## config.mk

```make
export PLATFORM = asap7
export DESIGN_NAME = stack_adder
export DESIGN_NICKNAME = d
export VERILOG_FILES = /design/src/rtl/stack_adder.sv
export SDC_FILE = /design/constraint.sdc
export NUM_CORES = 1
export LEC_CHECK = 0
export ABC_AREA = 1
export BUFFER_PORTS_ARGS = -buffer_cell BUFx4_ASAP7_75t_R
export CAP_MARGIN = 20
export CORE_ASPECT_RATIO = 0.7
export CORE_UTILIZATION = 45
export CORNER = BC
export DETAILED_ROUTE_END_ITERATION = 6
export GPL_TIMING_DRIVEN = 0
export HOLD_SLACK_MARGIN = 3.0
export PLACE_DENSITY = 0.78
export SETUP_SLACK_MARGIN = 5.0
export SLEW_MARGIN = 20
export SYNTH_ARGS = -nofsm -noshare
export SYNTH_HDL_FRONTEND = slang
export SYNTH_SLANG_ARGS = --single-unit
```

## constraint.sdc

```tcl
# times in ps, capacitances in fF
create_clock -name clk -period 300 [get_ports clk]
set_clock_uncertainty 5 [all_clocks]
set_input_delay 30 -clock clk [delete_from_list [all_inputs] [get_ports clk]]
set_output_delay 30 -clock clk [all_outputs]
set_load 2 [all_outputs]
```

## src/rtl/stack_adder.sv

```systemverilog
// Stack-pointer address adder: registered push (decrement), pop (increment) or pass-through.
// Optional bounds clamping and bound_err flag are enabled by defining STACK_BOUNDS_EN.
module stack_adder #(
  parameter int unsigned      WIDTH   = 32,
  parameter logic [WIDTH-1:0] STEP    = 1,
  parameter logic [WIDTH-1:0] SP_LOW  = '0,
  parameter logic [WIDTH-1:0] SP_HIGH = '1
) (
  input  logic             clk,
  input  logic             rst,
  input  logic             stack_op,
  input  logic             push_pop,
  input  logic [WIDTH-1:0] in,
  output logic [WIDTH-1:0] out,
  output logic             wrap,
  output logic             bound_err
);

  localparam logic [WIDTH:0] STEP_X = {1'b0, STEP};

  if (STEP == '0) begin : g_bad_step
    $error("stack_adder: STEP must be nonzero");
  end
  if (SP_LOW > SP_HIGH) begin : g_bad_bounds
    $error("stack_adder: SP_LOW must not exceed SP_HIGH");
  end

  // One extra bit keeps the unwrapped result: its MSB is the borrow/carry.
  logic [WIDTH:0]   w_sum;
  logic [WIDTH:0]   w_diff;
  logic [WIDTH:0]   w_calc;
  logic [WIDTH-1:0] w_next;
  logic             w_wrap;
  logic             w_bound_err;

  assign w_sum  = {1'b0, in} + STEP_X;
  assign w_diff = {1'b0, in} - STEP_X;

  always_comb begin
    // NOTE: every output of this block gets a default first, so no path can infer a latch.
    w_calc      = {1'b0, in};
    w_wrap      = 1'b0;
    w_next      = in;
    w_bound_err = 1'b0;
    if (stack_op) begin
      w_calc = push_pop ? w_diff : w_sum;
      w_wrap = w_calc[WIDTH];
      w_next = w_calc[WIDTH-1:0];
`ifdef STACK_BOUNDS_EN
      // A wrapped result sits at or above 2^WIDTH here, so it always exceeds SP_HIGH.
      if ((w_calc < {1'b0, SP_LOW}) || (w_calc > {1'b0, SP_HIGH})) begin
        w_next      = in;
        w_bound_err = 1'b1;
      end
`endif
    end
  end

  always_ff @(posedge clk or posedge rst) begin
    if (rst) begin
      out       <= '0;
      wrap      <= 1'b0;
      bound_err <= 1'b0;
    end else begin
      // NOTE: non-blocking assignments so every register samples pre-edge values.
      out       <= w_next;
      wrap      <= w_wrap;
      bound_err <= w_bound_err;
    end
  end

endmodule

```

==> qor.csv, run 1 <==
stage;metric;value;unit
clocking;Max H-tree Level;2;
power;Power Density;9700;mW/mm2
timing;max frequency;4.99;GHz
synth;register area share after synthesis;20.2;%
placement;Post-DP Area;72.1;um2
die;core box area;136;um2
worst_setup_path;Worst Setup End Kind;flop;
die;die area;189;um2
finish;Final Non-Filler Cells;712;
synth;Main synth FF type;DFFASRHQNx1;
global_routing;number of global-route vias before repair;4328;
clocking;clk sinks;33;
clocking;Worst-path clk slew;18;ps
routing;DR vias;4485;
worst_setup_path;worst path arrival time;223;ps
clocking;clk root buf;BUFx4;
power;Leak;0.0433;uW
placement;DP Worst Slack;57.8;ps
global_routing;first-pass GRT wire length;2.11;mm
synth;Syn Inst Count;523;
synth;synthesized area per cell;0.119;um2
hold_path;min-delay src;in[1];
finish;layout cell share with drive strength beyond 1;33.9;%
finish;area delta synth->final;19.5;%
placement;placer congestion estimate;0.604;
synth;#FFs+latches synth;33;
die;Initial Utilization;45.6;%
finish;register area;12.5;um2
clocking;Clock Path Buffers;2;
placement;I/O Buffers;65;
placement;placed cell count;692;
timing;Slew Limit Headroom;35.6;%
worst_setup_path;crit path from;push_pop;
routing;wire length per cell;1.88;um
routing;Routed Antenna Nets;0;
die;boundary pin count;70;
synth;Distinct cells, synth;34;
clocking;post_cts resized;0;
synth;post-synthesis async set-or-reset flop share;100;%
timing;final setup violation count;0;
clocking;TritonCTS buffer count;5;
finish;area of the multi-input gates;43.1;um2
placement;post-DP HPWL;1.15;mm
die;number of cell rows;36;
run_status;status;complete, no violations;
worst_setup_path;Crit Path Category;input pin to flop;
die;Die X;16.0;um
routing;First-pass DRT Iterations;3;
finish;nets;676;
global_routing;GRT Util Overall;8.90;%
routing;drc violations;0;
timing;Fin. Hold Viols;0;
routing;final WL;1.34;mm
timing;Final Critical Period;200;ps
timing;Sum Neg Setup Slack;0;ps
timing;actual slew at the worst max-slew pin;206;ps
timing;unrepaired setup endpoints after global routing;false;
hold_path;Hold Path Class;input pin to flop;
worst_setup_path;Critical Path Sink;out[13];
synth;Yosys Warn Count;1;
timing;fin. max-slew vios;0;
global_routing;pin count of the biggest net entering global routing;34;
worst_setup_path;crit start category;input pin;
timing;Setup WS post-layout;99.5;ps
routing;vias per inst;6.30;
die;Vert. Die Dim;11.8;um
run;maxcap violations;0;
timing;hold_ws;4.39;ps
finish;Post-Layout Inst Area;74.1;um2
finish;Antenna diodes;0;
worst_setup_path;crit-path max FO;10;
routing;Iter 0 DRT Violations;40;
finish;Fillers;735;
global_routing;grt ovf;0;
power;Peak VDD IR;0.00297;V
worst_setup_path;Required @ worst endpoint;322;ps
clocking;TritonCTS clock tree;done;
timing;Tcrit/Tclk final;66.8;%
synth;Mapped Area;62.0;um2
-- metrics by stage --
| stage | power (uW) | utilization (%) |
|---|---|---|
| 2_1_floorplan | 478 | - |
| 3_5_place_dp | 570 | 53.1 |
| 4_1_cts | 721 | 54.5 |
| 3_3_place_gp | 566 | 53.1 |
| 6_report | 719 | 54.5 |
| 5_1_grt | 742 | 54.5 |
-- layout by cell type, fill, tap and decap left out, drive strengths merged --
cell       instances
AND2              13
AND3               1
AO21              38
AO22               5
AOI21             32
BUF              101
DFFASRHQN         33
FA                 1
INV               93
NAND2             69
NAND3              4
NOR2              68
NOR3               2
OA21              24
OAI21             45
OR2                4
OR3                1
OR4                1
TIEHI             33
TIELO              1
XNOR2             25
XOR2              46
-- worst max-delay path, cell delays in order --
cell and delay (ps):
BUFx4 21, BUFx12f 18, BUFx12f 17, XNOR2x1 20, NOR2x2 16, NAND2x1 18, NAND2x1 16, AOI21x1 19
XOR2x2 28, AO21x2 15
-- cell families after synthesis --
| group | Yosys count | synth area share (%) |
|---|---|---|
| AO/OA/AOI/OAI | 144 | 24.9 |
| XOR/XNOR | 71 | 18.8 |
| adder cells (fa/ha/maj) | 1 | 0.329 |
| buffers and inverters | 109 | 10.2 |
| flip-flops | 33 | 20.2 |
| other | 2 | 0.141 |
| AND/OR/NAND/NOR | 163 | 25.4 |
-- metal layers --
metal	vias to the layer above	wire, um	track usage [%]
M4	53	144	2.17
M1	1788	-	-
M5	0	52	2.25
M6	0	0	0
M2	2370	519	21.0
M3	274	620	17.9
M7	-	0	0
-- cell usage after synthesis (4+ instances only) --
cell | number | area (um2)
INVx1 | 90 | 3.94
NAND2x1 | 61 | 5.34
NOR2x1 | 61 | 5.34
OAI21x1 | 45 | 5.25
XOR2x2 | 37 | 5.93
AO21x1 | 36 | 3.15
DFFASRHQNx1 | 33 | 12.5
AOI21x1 | 32 | 3.73
OA21x2 | 24 | 2.45
XNOR2x2 | 17 | 2.73
AND2x2 | 12 | 1.05
XOR2x1 | 9 | 1.57
NAND2x2 | 8 | 1.17
XNOR2x1 | 8 | 1.40
BUFx2 | 7 | 0.510
NOR2x2 | 7 | 1.02
AO22x1 | 5 | 0.656
BUFx12f | 4 | 1.05
OR2x2 | 4 | 0.350
-- timing repair --
action / in CTS / in global routing
endpoints found under the hold margin: 12 / 0
setup buffers: 0 / 0
hold buffers: 12 / 0
-- flip-flops by register name (all words and copies together), names as in the netlist --
register  flops
wrap          1
out          32
-- worst min path at each step --
stage / to / cells after the start
after CTS: out[5] / 2
final: out[1] / 2
after floorplan: out[17] / 2
after global routing: out[31] / 3
after detailed placement: out[22] / 3
after global placement: out[27] / 3
-- power by group --
part           switching [uW]  total, uW  internal [uW]
sequential               5.98        171            165
combinational             210        398            188
clock                    63.1        150           86.7
-- final cells by class --
cell class                      count  area share, %
Multi-Input combinational cell    379           58.1
Sequential cell                    33           16.9
Timing Repair Buffer               77           10.1
Inverter                           92           5.47
Buffer                             17           3.09
Tap cell                           72           2.83
Tie cell                           34           2.01
Clock buffer                        7           1.32
Clock inverter                      1          0.118
No activity file was read; power rests on OpenSTA's default activity.
==> inputs of run 2 (changes only) <==
ABC_AREA = 0   (was 1)
PLACE_DENSITY = 0.81   (was 0.78)
clock period = 160 ps   (was 300 ps; I/O delays follow)
==> run 2 against run 1 <==
The flow now finishes with violations (negative setup slack). Critical path depth down 1. Area after synthesis fell by 13%. Core utilization is 8.1 points higher. Largest cell class unchanged.
==> qor.csv, run 2 <==
stage;metric;value;unit
worst_setup_path;Required @ worst endpoint;182;ps
synth;Mapped Area;53.9;um2
timing;final setup violation count;15;
routing;drc violations;0;
clocking;clk root buf;BUFx4;
finish;layout cell share with drive strength beyond 1;49.7;%
run_status;violated checks;negative setup slack;
hold_path;Cells on Worst Hold Path;3;
clocking;TritonCTS buffer count;5;
finish;most frequent cells in the layout;INVx1 (50), BUFx2 (50), BUFx4 (50);
finish;area delta synth->final;34.6;%
synth;register area share after synthesis;23.2;%
worst_setup_path;crit start category;input pin;
routing;wire length per cell;2.11;um
routing;First-pass DRT Iterations;4;
global_routing;pin count of the biggest net entering global routing;34;
timing;Slew Limit Headroom;36.2;%
routing;DR vias;4750;
clocking;Worst-path clk slew;16;ps
die;Die X;15.1;um
synth;Distinct cells, synth;45;
run_status;status;finished with violations;
timing;actual slew at the worst max-slew pin;204;ps
worst_setup_path;Crit path top cell by count;OA211x2;
clocking;Max H-tree Level;2;
power;Peak VDD IR;0.00620;V
worst_setup_path;Crit Path Category;input pin to flop;
synth;top-count cell post-synth;INVx1;
timing;Final Critical Period;172;ps
synth;Synth area leader;DFFASRHQNx1;
placement;I/O Buffers;49;
power;Leak;0.0450;uW
worst_setup_path;crit-path max FO;6;
timing;Tcrit/Tclk final;108;%
finish;Antenna diodes;0;
synth;Yosys Warn Count;1;
synth;Area contributors post-synth;DFFASRHQNx1 (23%), XNOR2x2 (8.3%), OR4x1 (5.7%);
clocking;TritonCTS clock tree;done;
global_routing;grt ovf;0;
worst_setup_path;Worst Setup End Kind;flop;
timing;Fin. Hold Viols;0;
routing;Iter 0 DRT Violations;73;
worst_setup_path;max incr delay on CP;30;ps
global_routing;GRT Util Overall;9.80;%
worst_setup_path;crit path cell chain;BUFx12f -> BUFx3 -> OR4x1 -> AO21x1 -> OA211x2 -> BUFx6f -> OA211x2 -> AOI21x1 -> XNOR2x1;
worst_setup_path;Levels on crit path;9;
timing;hold_ws;3.52;ps
timing;max frequency;5.80;GHz
placement;placer congestion estimate;0.593;
worst_setup_path;Buf+Inv Stages, Crit Path;3;
worst_setup_path;CP delay by family, top;compound AO/OA/AOI/OAI gates;
global_routing;first-pass GRT wire length;2.11;mm
synth;#FFs+latches synth;33;
routing;Routed Antenna Nets;0;
routing;vias per inst;7.32;
synth;synthesized area per cell;0.124;um2
synth;share of the synthesized area in the top cell type;23.2;%
die;die area;168;um2
clocking;Clock Path Buffers;2;
worst_setup_path;Worst path slowest cell;OR4x1;
finish;Final Non-Filler Cells;649;
hold_path;Hold Path Class;input pin to flop;
worst_setup_path;worst path arrival time;195;ps
routing;final WL;1.37;mm
placement;placed cell count;582;
global_routing;number of global-route vias before repair;4304;
clocking;clk sinks;33;
finish;final core utilization;62.6;%
placement;DP Worst Slack;-74.1;ps
timing;unrepaired setup endpoints after global routing;true;
die;Initial Utilization;46.5;%
die;boundary pin count;70;
finish;largest register by flop count;out;
finish;biggest regs;out (32), wrap (1);
finish;nets;619;
timing;fin. max-slew vios;0;
finish;max reg flops;32;
placement;post-DP HPWL;1.03;mm
synth;Synth top cells by count;INVx1 (57), DFFASRHQNx1 (33), AO21x1 (31), OR4x1 (30), XNOR2x2 (28);
die;Vert. Die Dim;11.2;um
synth;post-synthesis async set-or-reset flop share;100;%
run;maxcap violations;0;
timing;Setup WS post-layout;-12.3;ps
power;Power Density;15500;mW/mm2
die;number of cell rows;33;
synth;Syn Inst Count;435;
synth;Main synth FF type;DFFASRHQNx1;
die;core box area;116;um2
-- run 2: cells by family after synthesis --
family	count (synthesis)	synth area share, %
AOI/OAI and AO/OA	109	24.4
buffers and inverters	96	11.5
other	2	0.162
adders and majority gates	1	0.379
xor gates and xnor gates	42	12.6
DFF	33	23.2
and+or+nand+nor	152	27.8
-- run 2: worst paths after layout --
check,start,end,slack [ps]
max,push_pop,out[29],-12
min,in[31],out[31],4
max in group asynchronous,rst,out[29],93
min in group asynchronous,rst,out[6],25
-- run 2: layout make-up --
type	instances	area, um2
plain buffers	38	6.82
clock buffers	8	1.05
fillers	565	43.4
inverters	58	3.05
multi-input cells	304	35.8
flip-flops and latches	33	12.5
well taps	66	1.92
tie cells	34	1.49
repair buffers	108	9.94
-- run 2: report_power, final --
group	leakage, uW	internal (uW)	switching, uW
logic	0.0402	295	236
registers	0.00392	300	10.5
clock network	0.000881	167	114
total	0.0450	762	360
-- run 2: what timing repair did --
item                       CTS  global route
pin swaps                   26            30
setup buffers               11             4
cloned                       0             1
hold endpoints to repair    26             0
setup endpoints to repair   30            22
hold buffers                43             0
resized for setup           16             7
-- run 2: per-layer routing --
| metal | routed length (um) | track usage, % |
|---|---|---|
| M4 | 218 | 3.67 |
| M3 | 617 | 18.4 |
| M7 | 0 | 0 |
| M6 | 0 | 0 |
| M5 | 41 | 2.09 |
| M2 | 492 | 23.5 |
-- run 2: through the flow --
step | total power (uW) | area [um2] | setup TNS (ps)
3_3_place_gp | 791 | 65.7 | -1720
2_1_floorplan | 670 | 58.8 | -592
5_1_grt | 1150 | 72.6 | -100
3_5_place_dp | 796 | 65.7 | -1767
6_report | 1120 | 72.6 | -78.9
4_1_cts | 1110 | 71.4 | -44.9
